===== src/rtl/acf_frame_controller.sv =====
// acf_frame_controller: sequencer between a sample stream, the autocorrelation
// sum generator and the downstream LPC solver. Gates the generator enable,
// tracks block boundaries, banks each ACF burst into one of two coefficient
// banks and streams banked words out over a ready/valid interface. A flush
// request zero-pads the current block until its burst has been banked.
`timescale 1ns/1ps
module acf_frame_controller #(
  parameter int LAGS       = 12,
  parameter int BLOCK_SIZE = 4096,
  parameter int ACF_W      = 43
) (
  input  logic             iClock,
  input  logic             iReset,
  input  logic [15:0]      iSample,
  input  logic             iSampleValid,
  output logic             oSampleReady,
  input  logic             iFlush,
  output logic             oFlushDone,
  output logic             oAcfEnable,
  output logic [15:0]      oAcfSample,
  input  logic [ACF_W-1:0] iAcf,
  input  logic             iAcfValid,
  output logic [ACF_W-1:0] oCoef,
  output logic [3:0]       oCoefIndex,
  output logic             oCoefLast,
  output logic             oCoefValid,
  input  logic             iCoefReady
);

  localparam int IDX_W = 4;
  localparam int CNT_W = $clog2(BLOCK_SIZE + 1);
  localparam logic [IDX_W-1:0] LAST_IDX   = IDX_W'(LAGS);
  localparam logic [CNT_W-1:0] BLOCK_LAST = CNT_W'(BLOCK_SIZE);

  typedef enum logic [1:0] {B_EMPTY, B_FILLING, B_FULL, B_READING} bank_st_e;
  typedef enum logic {S_STREAM, S_FLUSH} state_e;

  state_e          state_q, state_d;
  bank_st_e        bank_st_q [2];
  bank_st_e        bank_st_d [2];
  logic            wr_ptr_q, wr_ptr_d;
  logic            rd_ptr_q, rd_ptr_d;
  logic [CNT_W-1:0] cnt_q, cnt_d;
  logic [IDX_W-1:0] cidx_q, cidx_d;
  logic [ACF_W-1:0] bank_q [2][LAGS+1];

  logic [ACF_W-1:0] coef_q, coef_d;
  logic [IDX_W-1:0] rd_idx_q, rd_idx_d;
  logic             vld_q, vld_d;
  logic             last_q, last_d;
  logic             flush_done_q, flush_done_d;

  logic             wr_ok;
  logic             acf_en;
  logic             sample_ready;
  logic [15:0]      acf_sample;
  logic             cap;
  logic             cap_last;
  logic [IDX_W-1:0] rd_idx_nxt;

  // The generator may only run while the write bank can still take a burst.
  assign wr_ok    = (bank_st_q[wr_ptr_q] == B_EMPTY) || (bank_st_q[wr_ptr_q] == B_FILLING);
  assign cap      = acf_en && iAcfValid;
  assign cap_last = cap && (cidx_q == LAST_IDX);
  assign rd_idx_nxt = rd_idx_q + IDX_W'(1);

  assign oSampleReady = sample_ready;
  assign oAcfEnable   = acf_en;
  assign oAcfSample   = acf_sample;
  assign oCoef        = coef_q;
  assign oCoefIndex   = rd_idx_q;
  assign oCoefLast    = last_q;
  assign oCoefValid   = vld_q;
  assign oFlushDone   = flush_done_q;

  // FSM state register
  always_ff @(posedge iClock) begin
    if (iReset) state_q <= S_STREAM;
    else        state_q <= state_d;
  end

  // FSM next state; a flush with nothing accumulated (after this cycle's
  // sample and capture) completes immediately without padding.
  always_comb begin
    state_d      = state_q;
    flush_done_d = 1'b0;
    case (state_q)
      S_STREAM: begin
        if (iFlush) begin
          if ((cnt_d != '0) || (cidx_d != '0)) state_d = S_FLUSH;
          else                                 flush_done_d = 1'b1;
        end
      end
      S_FLUSH: begin
        if (cap_last) begin
          state_d      = S_STREAM;
          flush_done_d = 1'b1;
        end
      end
      default: state_d = S_STREAM;
    endcase
  end

  // FSM outputs: generator drive and sample handshake, held low in reset
  always_comb begin
    sample_ready = 1'b0;
    acf_en       = 1'b0;
    acf_sample   = '0;
    if (!iReset) begin
      case (state_q)
        S_STREAM: begin
          sample_ready = wr_ok;
          acf_en       = iSampleValid && wr_ok;
          acf_sample   = iSample;
        end
        S_FLUSH: begin
          acf_en = wr_ok;
        end
        default: ;
      endcase
    end
  end

  // Block position and capture index advance on generator enables only
  always_comb begin
    cnt_d  = cnt_q;
    cidx_d = cidx_q;
    if (acf_en) cnt_d = (cnt_q == BLOCK_LAST) ? '0 : cnt_q + CNT_W'(1);
    if (cap)    cidx_d = cap_last ? '0 : cidx_q + IDX_W'(1);
  end

  // Bank bookkeeping and read-side output registers. Write and read sides
  // never touch the same bank in one cycle: the writer only owns EMPTY or
  // FILLING banks, the reader only FULL or READING ones.
  always_comb begin
    bank_st_d[0] = bank_st_q[0];
    bank_st_d[1] = bank_st_q[1];
    wr_ptr_d     = wr_ptr_q;
    rd_ptr_d     = rd_ptr_q;
    coef_d       = coef_q;
    rd_idx_d     = rd_idx_q;
    vld_d        = vld_q;
    last_d       = last_q;

    if (cap) begin
      if (cidx_q == '0) bank_st_d[wr_ptr_q] = B_FILLING;
      if (cap_last) begin
        bank_st_d[wr_ptr_q] = B_FULL;
        wr_ptr_d            = ~wr_ptr_q;
      end
    end

    if (vld_q && iCoefReady) begin
      if (rd_idx_q == LAST_IDX) begin
        bank_st_d[rd_ptr_q] = B_EMPTY;
        rd_ptr_d            = ~rd_ptr_q;
        rd_idx_d            = '0;
        // Chain straight into the other bank if it is already waiting.
        if (bank_st_q[~rd_ptr_q] == B_FULL) begin
          bank_st_d[~rd_ptr_q] = B_READING;
          coef_d               = bank_q[~rd_ptr_q][0];
          last_d               = (LAGS == 0);
          vld_d                = 1'b1;
        end else begin
          vld_d  = 1'b0;
          last_d = 1'b0;
        end
      end else begin
        rd_idx_d = rd_idx_nxt;
        coef_d   = bank_q[rd_ptr_q][rd_idx_nxt];
        last_d   = (rd_idx_nxt == LAST_IDX);
      end
    end else if (!vld_q && (bank_st_q[rd_ptr_q] == B_FULL)) begin
      bank_st_d[rd_ptr_q] = B_READING;
      rd_idx_d            = '0;
      coef_d              = bank_q[rd_ptr_q][0];
      last_d              = (LAGS == 0);
      vld_d               = 1'b1;
    end
  end

  // Control registers; reset drops any banked or in-flight data
  always_ff @(posedge iClock) begin
    if (iReset) begin
      bank_st_q[0] <= B_EMPTY;
      bank_st_q[1] <= B_EMPTY;
      wr_ptr_q     <= 1'b0;
      rd_ptr_q     <= 1'b0;
      cnt_q        <= '0;
      cidx_q       <= '0;
      coef_q       <= '0;
      rd_idx_q     <= '0;
      vld_q        <= 1'b0;
      last_q       <= 1'b0;
      flush_done_q <= 1'b0;
    end else begin
      bank_st_q[0] <= bank_st_d[0];
      bank_st_q[1] <= bank_st_d[1];
      wr_ptr_q     <= wr_ptr_d;
      rd_ptr_q     <= rd_ptr_d;
      cnt_q        <= cnt_d;
      cidx_q       <= cidx_d;
      coef_q       <= coef_d;
      rd_idx_q     <= rd_idx_d;
      vld_q        <= vld_d;
      last_q       <= last_d;
      flush_done_q <= flush_done_d;
    end
  end

  // Coefficient storage; validity is tracked by the bank state, so no reset
  always_ff @(posedge iClock) begin
    if (cap) bank_q[wr_ptr_q][cidx_q] <= iAcf;
  end

endmodule

===== config.mk =====
export PLATFORM = ihp-sg13g2
export DESIGN_NAME = acf_frame_controller
export DESIGN_NICKNAME = d
export VERILOG_FILES = /design/src/rtl/acf_frame_controller.sv
export SDC_FILE = /design/constraint.sdc
export NUM_CORES = 1
export LEC_CHECK = 0
export BUFFER_PORTS_ARGS = -buffer_cell sg13g2_buf_2
export CORE_MARGIN = 22
export CORE_UTILIZATION = 55
export CTS_BUF_LIST = sg13g2_buf_4
export DETAILED_ROUTE_END_ITERATION = 10
export HOLD_SLACK_MARGIN = 0.15
export PLACE_DENSITY_LB_ADDON = 0.08
export SYNTH_ARGS = -nofsm -noshare
export SYNTH_HDL_FRONTEND = slang
export SYNTH_SLANG_ARGS = --single-unit
export TNS_END_PERCENT = 10

===== constraint.sdc =====
create_clock -name iClock -period 2.08 [get_ports iClock]
set_clock_uncertainty 0.05 [all_clocks]
set_input_delay 0.416 -clock iClock [delete_from_list [all_inputs] [get_ports iClock]]
set_output_delay 0.416 -clock iClock [all_outputs]
set_load 0.02 [all_outputs]

==> results of run 1 <==
## cell families after synthesis
kind of cell / after synthesis / synth area share
mux: 1500 / 0.2946
flops: 1194 / 0.5536
simple gates: 585 / 0.04778
buf+inv: 538 / 0.05051
compound gates: 533 / 0.05120
xor+xnor: 16 / 0.002198
other cells: 1 / 0.00006869
## flip-flops by register name, indices dropped and copies added, names as in the netlist, named ones only
signal,cells
bank_q,1118
bank_st_q,4
cidx_q,4
cnt_q,13
oCoef,43
oCoefIndex,4
oCoefLast,1
oCoefValid,1
oFlushDone,1
rd_ptr_q,1
state_q,1
wr_ptr_q,1
## power by group
part	internal, mW	switching, mW
logic	1.11	1.09
clock network	4.98	5.68
registers	31.9	0.317
## final timing paths
path / startpoint / to / slack, ns / cells past startpoint
worst min register to register: oCoef[37]$_SDFFE_PP0P_ / oCoef[37]$_SDFFE_PP0P_ / 0.24 / 2
worst max register to register: oCoefIndex[0]$_SDFFE_PP0P_ / oCoef[14]$_SDFFE_PP0P_ / 0.08 / 7
worst min-delay path: oCoef[37]$_SDFFE_PP0P_ / oCoef[37]$_SDFFE_PP0P_ / 0.24 / 2
worst max-delay path: oCoefIndex[0]$_SDFFE_PP0P_ / oCoef[14]$_SDFFE_PP0P_ / 0.08 / 7
## critical path, delay by kind of cell, from the launching register on
family	cells	cell delay, ns
simple gates	1	0.51
buf+inv	3	0.73
compound gates	3	0.34
flops	1	0.20
## layout by cell type (no fill, tap or decap), types with 4 or more instances in the layout
cell,n
a221oi_1,56
nand3_1,31
antennanp,7
tiehi,1194
buf_2,294
o21ai_1,221
dlygate4sd3_1,49
buf_8,66
buf_1,415
and3_1,4
nor3_1,15
dfrbpq_2,5
nand2_1,126
a21oi_1,142
a21o_1,36
inv_1,120
a22oi_1,78
mux4_1,196
nor2b_1,34
xor2_1,9
nor4_1,38
or2_1,30
nor4_2,5
inv_2,15
and2_1,60
buf_4,342
xnor2_1,7
nand2b_1,77
nor2_1,132
nand4_1,18
mux2_1,1303
dfrbpq_1,1189
## per-stage QoR
stage / setup TNS, ns / power [mW] / hold WS, ns / cells / util
3_5_place_dp: -2.965 / 34.68 / 0.2290 / 5894 / 0.6161
3_3_place_gp: -2.011 / 34.64 / 0.2274 / 5894 / 0.6161
2_1_floorplan: 0 / 34.10 / 0.2303 / 5560 / -
4_1_cts: -0.02456 / 44.97 / 0.1534 / 6319 / 0.6445
6_report: 0 / 45.06 / 0.2395 / 6331 / 0.6455
5_1_grt: -0.03185 / 46.21 / 0.1699 / 6324 / 0.6453
## what timing repair did
item | 4_1_cts | 5_1_grt
hold endpoints to repair | 718 | 3
pin swaps | 0 | 3
setup endpoints to repair | 35 | 127
hold buffers | 48 | 1
setup buffers | 0 | 4
gates resized for setup | 17 | 18
## cell type report
class                      instances  area [um^2]  area share
sequential                      1194        58500      0.4763
clock inverter                   104        591.5    0.004815
tie                             1194         8666     0.07055
antenna                            7        38.10   0.0003102
timing repair buffer             893         9038     0.07357
multi-input combinational       2634        41860      0.3408
clock buffer                     273         3963     0.03226
inverter                          32        181.4    0.001477
## layer usage
metal | up-vias | share of wire
Metal1 | 19580 | -
Metal2 | 17380 | 0.49
Metal3 | 620 | 0.49
Metal4 | 29 | 0.023
Metal5 | - | 0.0029
==> summary.md, run 1 <==
| Metric | Value |
|---|---|
| Routed vias/inst | 5.939 |
| Maximum level of the CTS H-tree | 5 |
| Chip width | 482.3 um |
| Peak supply drop | ~6.6 mV |
| YS warnings | 1 |
| Final #Nets | 6275 |
| DR pass1 iterations | 5 |
| Most frequent CP cell | o21ai_1 |
| Unrepaired setup endpoints after global routing | yes |
| Crit path required time | 2.55 ns |
| Slew of the pin with the lowest slew margin | 0.6007 ns |
| Initial antenna violation count | 2 |
| Largest net degree at the start of global routing | 17 |
| Grt ovf | 0 |
| Minimum clock period | 2.005 ns |
| Fmax | ~500 MHz |
| Outcome | finished, violations left |
| P&R area growth vs syn | 16.26% |
| Rel. slew slack | 0.7604 |
| Synth Instances | roughly 4400 |
| Final setup viols | 0 |
| Worst skew pair latency | about 0.7 ns |
| Routed Antenna Nets | 0 |
| Post-Route WL | between 200000 and 250000 um |
| Count leader, synth | mux2_1 |
| Seq cells post-synth | 1194 |
| Dpl ws | -0.1187 ns |
| PD cells | 366.8 mW/mm^2 |
| DRC viols | 0 |
| Total CTS buffers | roughly 260 |
| Final hold violations | 0 |
| Crit. End Element | flip-flop |
| Failing checks | fanout limit |
| Metal2 Wirelength | 108800 um |
| Setup Crit Path Kind | flip-flop to flip-flop |
| Crit path arrival time | approximately 2.5 ns |
| Vias in the first global route | approximately 40000 |
| Vias | 37600 |
| Top post-synthesis cells by count | 1304 x mux2_1, 1194 x dfrbpq_1, 225 x buf_1 |
| Clock Root Buffer | buf_4 |
| Area leader, netlist | dfrbpq_1 |
| TritonCTS clock tree | built |
| Top_reg_cell synth | dfrbpq_1 |
| Post-Syn Area | around 0.11 mm^2 |
| Distinct cells, synth | 35 |
| Clock-pin slew on the worst setup and hold paths | approximately 0.050 ns |
| GP Congestion | about 0.48 |
| Syn avg cell area | roughly 24 um^2 |
| Initial Util | 0.5552 |
| Die height | 482.3 um |
| Tapcells | 0 |
| Metal4 wire len | between 5000 and 6000 um |
| Kind of start point of the critical path | flip-flop |
| Core ar. | roughly 0.19 mm^2 |
| Post-DP Area | approximately 0.12 mm^2 |
| # IOs | approximately 130 |
| Global route hottest layer | Metal2 |
| Static Leak | slightly below 5000 nW |
| Die area | approximately 0.23 mm^2 |
| Max incr delay on CP | ~0.51 ns |
| Max clock buf depth | 4 |
| Final Max Slew Viols | 0 |
| WL Metal3 | around 110000 um |
| Hold Path Class | flip-flop to flip-flop |
| Global routing Metal4 resource utilization | 0.003739 |
| Synth top area cells | dfrbpq_1 55%, mux2_1 22%, mux4_1 7.1% |
| Dpl hpwl | between 150000 and 200000 um |
| Area fraction of the dominant cell type after synthesis | 0.5536 |
| Slowest cell on crit path | nand3_1 |
| Layout cell share with drive strength beyond 1 | 0.1164 |
| Register area share after synthesis | 0.5536 |
| Worst path cell trace | buf_8, inv_1, nand3_1, buf_2, o21ai_1, a221oi_1, o21ai_1 |
| Num Clock Sinks | 1194 |
| Gr usage total | 0.1223 |
| Initial DRC count | approximately 1700 |
| Final instance area | roughly 0.12 mm^2 |
| Row count | ~120 |
| PortBufs | about 130 |
| Fill cells | 8906 |
| Routing usage on Metal2 | 0.2710 |
| Metal3 Use GR | 0.2180 |
| First-pass GRT wire length | 325300 um |
| Final period util | 0.9638 |
| Final worst slack | around 0.075 ns |
| Crit path max fanout | 8 |
| Routed length per placed instance | roughly 35 um |
| Max-Cap Viols | 0 |
| Max-fanout violation count | 2 |
(Power assumes the default switching activity.)
==> run 2, diff against run 1 <==
- PLACE_DENSITY_LB_ADDON: 0.08 -> 0.2
- clock period: 2.08 -> 2.5 ns (I/O delays scaled with it)
==> run 2 against run 1 <==
Net effect: maximum frequency decreased by 16%; clock power down 16%; die area unchanged; routed wire length shrank 0.29%; final area fell by 1.2%; core utilization down 0.76 points; combinational power shrank 18%; register-to-register slack improved by 0.05 ns; the run still ends with fanout limit unresolved; critical endpoint is now oCoef[26]$_SDFFE_PP0P_; final cell count shrank 0.43%; power decreased by 17%; first-iteration DRC count up 3.5%.
==> summary.md, run 2 (synthesis gave the netlist of run 1 again) <==
| Metric | Value |
|---|---|
| Outcome | finished, violations left |
| Failing checks | fanout limit |
| RR Startpoint | oCoefValid$_SDFFE_PP0P_ |
| Kind of start point of the critical path | flip-flop |
| Worst path bufs/invs | 3 |
| Max-Cap Viols | 0 |
| Hold Path Class | flip-flop to flip-flop |
| Crit path arrival time | between 2 and 3 ns |
| Final period util | 0.9498 |
| Total CTS buffers | 259 |
| Crit path required time | 2.99 ns |
| Largest net degree at the start of global routing | 17 |
| Fin Setup TNS | 0 ns |
| Crit. Startpoint | oCoefValid$_SDFFE_PP0P_ |
| RR Endpoint | oCoef[26]$_SDFFE_PP0P_ |
| Initial antenna violation count | 1 |
| Routed vias/inst | ~6 |
| Initial DRC count | 1799 |
| Final hold violations | 0 |
| Static Leak | between 4000 and 5000 nW |
| Worst path depth | 8 |
| Fmax | about 420 MHz |
| Core ar. | 0.1903 mm^2 |
| Sw frac | 0.1595 |
| Layout cell share with drive strength beyond 1 | 0.09978 |
| Die area | 0.2326 mm^2 |
| Clock-pin slew on the worst setup and hold paths | approximately 0.050 ns |
| Routed Antenna Nets | 0 |
| Gr usage total | 0.1217 |
| Max clock buf depth | 4 |
| Tot Pwr | around 38 mW |
| Seq pwr share | 0.712 |
| Initial Util | 0.5552 |
| Row count | around 120 |
| GP Congestion | about 0.50 |
| Max-fanout violation count | 1 |
| Worst path cell trace | buf_1, nand2_1, nor2_1, buf_2, buf_2, nand2_1, o21ai_1, o21ai_1 |
| Peak supply drop | 4.761 mV |
| Setup Crit Path Kind | flip-flop to flip-flop |
| P&R area growth vs syn | 14.88% |
| Crit path max fanout | 8 |
| DRC viols | 0 |
| Vias in the first global route | between 40000 and 50000 |
| Vias | 38030 |
| Die height | about 480 um |
| DR pass1 iterations | 4 |
| Dpl hpwl | between 150000 and 200000 um |
| Hold Worst Slack | between 0.2 and 0.3 ns |
| Minimum clock period | roughly 2.4 ns |
| PD cells | 309.8 mW/mm^2 |
| Most flop-heavy register | bank_q |
| Slew of the pin with the lowest slew margin | around 0.55 ns |
| Final #Nets | ~6200 |
| Max incr delay on CP | between 0.4 and 0.5 ns |
| Final Max Slew Viols | 0 |
| Grt ovf | 0 |
| Unrepaired setup endpoints after global routing | no |
| Switching power | roughly 6.0 mW |
| Dpl ws | between 0.1 and 0.15 ns |
| Post-Route WL | 222000 um |
| Tapcells | 0 |
| Clock share of power | 0.240 |
| Num Clock Sinks | about 1200 |
| # IOs | 133 |
| Min-delay src | oCoef[3]$_SDFFE_PP0P_ |
| Routed length per placed instance | 35.22 um |
| Most common cell after layout, fill and taps aside | mux2_1 |
| Internal power contribution | ~32 mW |
| CP delay by family, top | simple AND/OR/NAND/NOR gates |
| Worst skew pair latency | 0.67 ns |
| PortBufs | 132 |
| Crit. End Element | flip-flop |
| Commonest non-fill, non-tap cells in the layout | 1304 x mux2_1, 1194 x dfrbpq_1, 1194 x tiehi |
| TritonCTS clock tree | built |
| Clock Root Buffer | buf_4 |
| N_diodes | 0 |
| Slowest cell on crit path | nor2_1 |
| Final worst slack | 0.1254 ns |
| Gate power share | 0.048 |
| Final setup viols | 0 |
| Largest register FFs | between 1000 and 1500 |
| Critical Path End | oCoef[26]$_SDFFE_PP0P_ |
| Rel. slew slack | 0.7821 |
| Chip width | 482.3 um |
| R2r worst-path depth | 8 |
| Maximum level of the CTS H-tree | 5 |
| First-pass GRT wire length | approximately 320000 um |
| R2R setup slack | about 0.13 ns |
[run 2: cell types whose count changed in the layout (fill, tap and decap cells not counted), moves of 5 or more]
cell	before	now
buf_1	415	503
buf_8	66	9
buf_4	342	301
buf_2	294	277
inv_2	15	29
inv_1	120	109
antennanp	7	0
dfrbpq_1	1189	1194
dfrbpq_2	5	0
inv_4	1	6
[run 2: metrics by stage]
step                utilization  cell area (um^2)  std cells
finish                   0.6379            121400       6304
global route             0.6379            121400       6304
CTS                      0.6378            121400       6304
detailed placement       0.6092            115900       5871
global placement         0.6092            115900       5871
floorplan                     -            114300       5560
[run 2: area by class of cell]
| type | count | area (um^2) |
|---|---|---|
| fillers | 8988 | 68910 |
| flip-flops and latches | 1194 | 58490 |
| multi-input cells | 2634 | 41830 |
| tie cells | 1194 | 8666 |
| repair buffers | 865 | 7566 |
| clock buffers | 273 | 3963 |
| clock inverters | 112 | 693.1 |
| inverters | 32 | 176.0 |
[run 2: power groups by stage]
stage | sequential (mW) | clock, mW | combinational (mW)
floorplan | 27.0 | 0 | 1.35
global placement | 27.1 | 0 | 1.67
finish | 26.8 | 9.02 | 1.80
CTS | 26.8 | 8.98 | 1.76
global route | 26.8 | 9.77 | 1.97
detailed placement | 27.1 | 0 | 1.70
[run 2: worst min path at each step]
stage / to / slack, ns / cells after the start
finish: oCoef[3]$_SDFFE_PP0P_ / 0.25 / 2
global placement: bank_q[1][151]$_DFFE_PP_ / 0.25 / 2
detailed placement: oCoef[3]$_SDFFE_PP0P_ / 0.24 / 2
CTS: cnt_q[4]$_SDFF_PP0_ / 0.21 / 5
global route: cnt_q[4]$_SDFF_PP0_ / 0.20 / 5
floorplan: bank_q[1][151]$_DFFE_PP_ / 0.23 / 2
[run 2: layer usage]
metal	wire, um	global-route usage	up-vias
Metal1	-	-	19510
Metal2	105500	0.2676	17790
Metal3	110600	0.2205	726
Metal4	5794	0.002229	8
Metal5	116	0.0001752	-
[run 2: timing repair]
| item | in CTS | in global routing |
|---|---|---|
| setup buffers | 0 | 0 |
| hold endpoints to repair | 453 | 0 |
| hold buffers | 48 | 0 |
| endpoints found under the setup margin | 0 | 1 |
| resized for setup | 0 | 1 |
[run 2: worst reg2reg max path, stage delays in order, from the launching register on]
cell and delay (ns):
dfrbpq_1 0.34, buf_1 0.32, nand2_1 0.30, nor2_1 0.44
buf_2 0.27, buf_2 0.18, nand2_1 0.10, o21ai_1 0.17
o21ai_1 0.09
==> run 3, diff against run 2 <==
- ABC_AREA: default -> 1
- CORE_UTILIZATION: 55 -> 46
==> run 3 against run 2 <==
Net effect: the run still ends with fanout limit unresolved; via count rose by 28%; non-clock buffer count rose by 323; clock-buffer cell count did not move; final area fell by 1.6%; die area rose by 12%; synthesized cell count rose by 39%; routed wire length rose by 13%; critical path depth did not move; combinational power fell by 2%.
==> summary.md, run 3 <==
| Metric | Value |
|---|---|
| Area fraction of the dominant cell type after synthesis | 0.5850 |
| Global routing Metal4 resource utilization | 0.001659 |
| Crit path required time | just under 2 ns |
| Vias | slightly below 50000 |
| GP Congestion | 0.5039 |
| RR Startpoint | oCoefIndex[1]$_SDFFE_PP0P_ |
| Dpl hpwl | between 150000 and 200000 um |
| Gate power share | 0.047 |
| Most flop-heavy register | bank_q |
| Metal3 Use GR | 0.2225 |
| Grt ovf | 0 |
| Crit path arrival time | 1.76 ns |
| Post-layout util | 0.5509 |
| Synth top area cells | dfrbpq_1 59%, o21ai_1 11%, nand2_1 11% |
| Tapcells | 0 |
| Routed Antenna Nets | 0 |
| Max clock buf depth | 4 |
| Crit path max fanout | 8 |
| Worst skew pair latency | around 0.67 ns |
| PD cells | around 310 mW/mm^2 |
| RR Endpoint | oCoef[17]$_SDFFE_PP0P_ |
| Chip width | roughly 510 um |
| Max incr delay on CP | between 0.3 and 0.4 ns |
| Hold Path Class | flip-flop to flip-flop |
| Register area share after synthesis | 0.5850 |
| Crit. End Element | primary output |
| Rel. slew slack | 0.8055 |
| Sw frac | 0.1662 |
| # IOs | 133 |
| Num Clock Sinks | ~1200 |
| Seq pwr share | 0.712 |
| Die height | 510.2 um |
| Routed vias/inst | about 5.9 |
| Hold Worst Slack | ~0.24 ns |
| Slowest cell on crit path | dlygate4sd3_1 |
| Fmax | about 430 MHz |
| N_diodes | 0 |
| Failing checks | fanout limit |
| Seq cells post-synth | ~1200 |
| Count leader, synth | nand2_1 |
| Setup Crit Path Kind | input port to primary output |
| Layout cell share with drive strength beyond 1 | 0.08565 |
| Static Leak | 6555 nW |
| Global route hottest layer | Metal2 |
| Minimum clock period | roughly 2.3 ns |
| Peak supply drop | approximately 9.4 mV |
| Gr usage total | 0.1216 |
| Core ar. | 0.2167 mm^2 |
| R2r worst-path depth | 12 |
| Worst path cell trace | dlygate4sd3_1, buf_2, buf_1, inv_2, nand2_1, buf_1, nor2b_1, buf_2 |
| Min-delay src | bank_q[0][457]$_DFFE_PP_ |
| Top post-synthesis cells by count | 1505 x nand2_1, 1220 x o21ai_1, 1194 x dfrbpq_1 |
| Top_reg_cell synth | dfrbpq_1 |
| Die area | approximately 0.26 mm^2 |
| Largest net degree at the start of global routing | 17 |
| Row count | 123 |
| Clock share of power | 0.241 |
| Switching power | 6.236 mW |
| Outcome | finished, violations left |
| Post-CTS Setup Bufs | 0 |
| First-pass GRT wire length | 367000 um |
| Initial antenna violation count | 3 |
| Post-Route WL | 250900 um |
| R2R setup slack | about 0.24 ns |
| Slew of the pin with the lowest slew margin | around 0.49 ns |
| Largest register FFs | about 1100 |
| Max-fanout violation count | 1 |
| Final period util | 0.9253 |
| Unrepaired setup endpoints after global routing | no |
| Post-Syn Area | 0.09999 mm^2 |
| CP delay by family, top | buffers and inverters |
| Total CTS buffers | between 200 and 300 |
| Initial DRC count | between 2000 and 3000 |
| Clock Root Buffer | buf_4 |
| Maximum level of the CTS H-tree | 5 |
| Final Max Slew Viols | 0 |
| TritonCTS clock tree | built |
| Commonest non-fill, non-tap cells in the layout | 1505 x nand2_1, 1220 x o21ai_1, 1194 x dfrbpq_1, 1194 x tiehi, 746 x buf_1 |
| Final hold violations | 0 |
| Final setup viols | 0 |
| Worst path bufs/invs | 6 |
| DR pass1 iterations | 5 |
| Max-Cap Viols | 0 |
| Hold Path Sink | bank_q[0][457]$_DFFE_PP_ |
| DRC viols | 0 |
| Internal power contribution | 31.29 mW |
| Area leader, netlist | dfrbpq_1 |
| Routing usage on Metal2 | 0.2649 |
| Kind of start point of the critical path | input port |
| Clock-pin slew on the worst setup and hold paths | roughly 0.04 ns |
| YS warnings | 1 |
| Initial Util | 0.4614 |
| Worst path depth | 8 |
| P&R area growth vs syn | 19.40% |
| Vias in the first global route | just under 50000 |
| Synth Instances | approximately 6000 |
| Most common cell after layout, fill and taps aside | nand2_1 |
| Hold path cells | 2 |
| Distinct cells, synth | 33 |
| PortBufs | ~130 |
| Routed length per placed instance | 30.48 um |
| Final #Nets | 8173 |
| Syn avg cell area | roughly 16 um^2 |
run 3: cell count changes after synthesis, sizes merged, moves of 124 or more:
cell   change
a21oi    +173
o21ai    +999
a22oi    +124
mux2    -1284
nand2   +1383
mux4     -196
inv      +182
run 3: tightest hold or removal path: stages, from the launching register on:
cell and delay (ns):
dfrbpq_1 0.18, nand2_1 0.04, o21ai_1 0.04
run 3: cell type report:
type	count	area (um^2)
fillers	12140	97320
flip-flops and latches	1194	58490
multi-input cells	4058	35520
repair buffers	1188	10920
tie cells	1194	8666
clock buffers	273	3963
inverters	214	1170
clock inverters	110	649.6
run 3: kinds of logic (layout without fill, tap and decap cells):
logic type | after synthesis | in the layout | synth area share
other | 1 | 1194 | 0.00007259
and+or+nand+nor | 2128 | 2128 | 0.1653
buffers and inverters | 827 | 1785 | 0.05974
muxes | 20 | 20 | 0.003630
AOI/OAI and AO/OA | 1901 | 1901 | 0.1849
xor gates and xnor gates | 9 | 9 | 0.001307
DFF | 1194 | 1194 | 0.5850
run 3: power groups by stage:
| stage | clock network [mW] | registers [mW] | logic [mW] |
|---|---|---|---|
| finish | 9.04 | 26.7 | 1.76 |
| global route | 9.76 | 26.7 | 1.96 |
| CTS | 8.97 | 26.7 | 1.70 |
| detailed placement | 0 | 27.1 | 1.64 |
| global placement | 0 | 27.1 | 1.62 |
| floorplan | 0 | 27.0 | 1.15 |
run 3: metal layers:
layer | vias up | wire length [um]
Metal4 | 23 | 8067
Metal3 | 1159 | 125900
Metal2 | 22650 | 116600
Metal5 | - | 397
Metal1 | 24680 | -
run 3: metrics by stage:
stage | setup TNS [ns] | power [mW] | setup slack, ns | area, um^2 | instances
after detailed placement | -0.006351 | 28.71 | -0.006351 | 114000 | 7800
after CTS | 0 | 37.39 | 0.03307 | 119400 | 8231
after floorplan | 0 | 28.13 | 0.5058 | 108600 | 7273
after global routing | 0 | 38.45 | 0.07110 | 119400 | 8231
final | 0 | 37.53 | 0.1867 | 119400 | 8231
after global placement | 0 | 28.68 | 0.01736 | 114000 | 7800
run 3: worst max path at each step:
stage                                          start                       end  slack [ns]
after floorplan                               iReset        state_q$_SDFF_PP0_        0.51
after global placement                        iReset  bank_q[1][226]$_DFFE_PP_        0.02
after detailed placement                      iReset  bank_q[1][217]$_DFFE_PP_      -0.006
after CTS                 oCoefIndex[0]$_SDFFE_PP0P_    oCoef[17]$_SDFFE_PP0P_        0.03
after global routing              state_q$_SDFF_PP0_  bank_q[1][219]$_DFFE_PP_        0.07
final                                         iReset             oAcfSample[8]        0.19
run 3: repair_timing:
item	CTS	global route
hold buffers	48	0
gates resized for setup	0	3
endpoints found under the hold margin	223	0
setup endpoints to repair	0	9
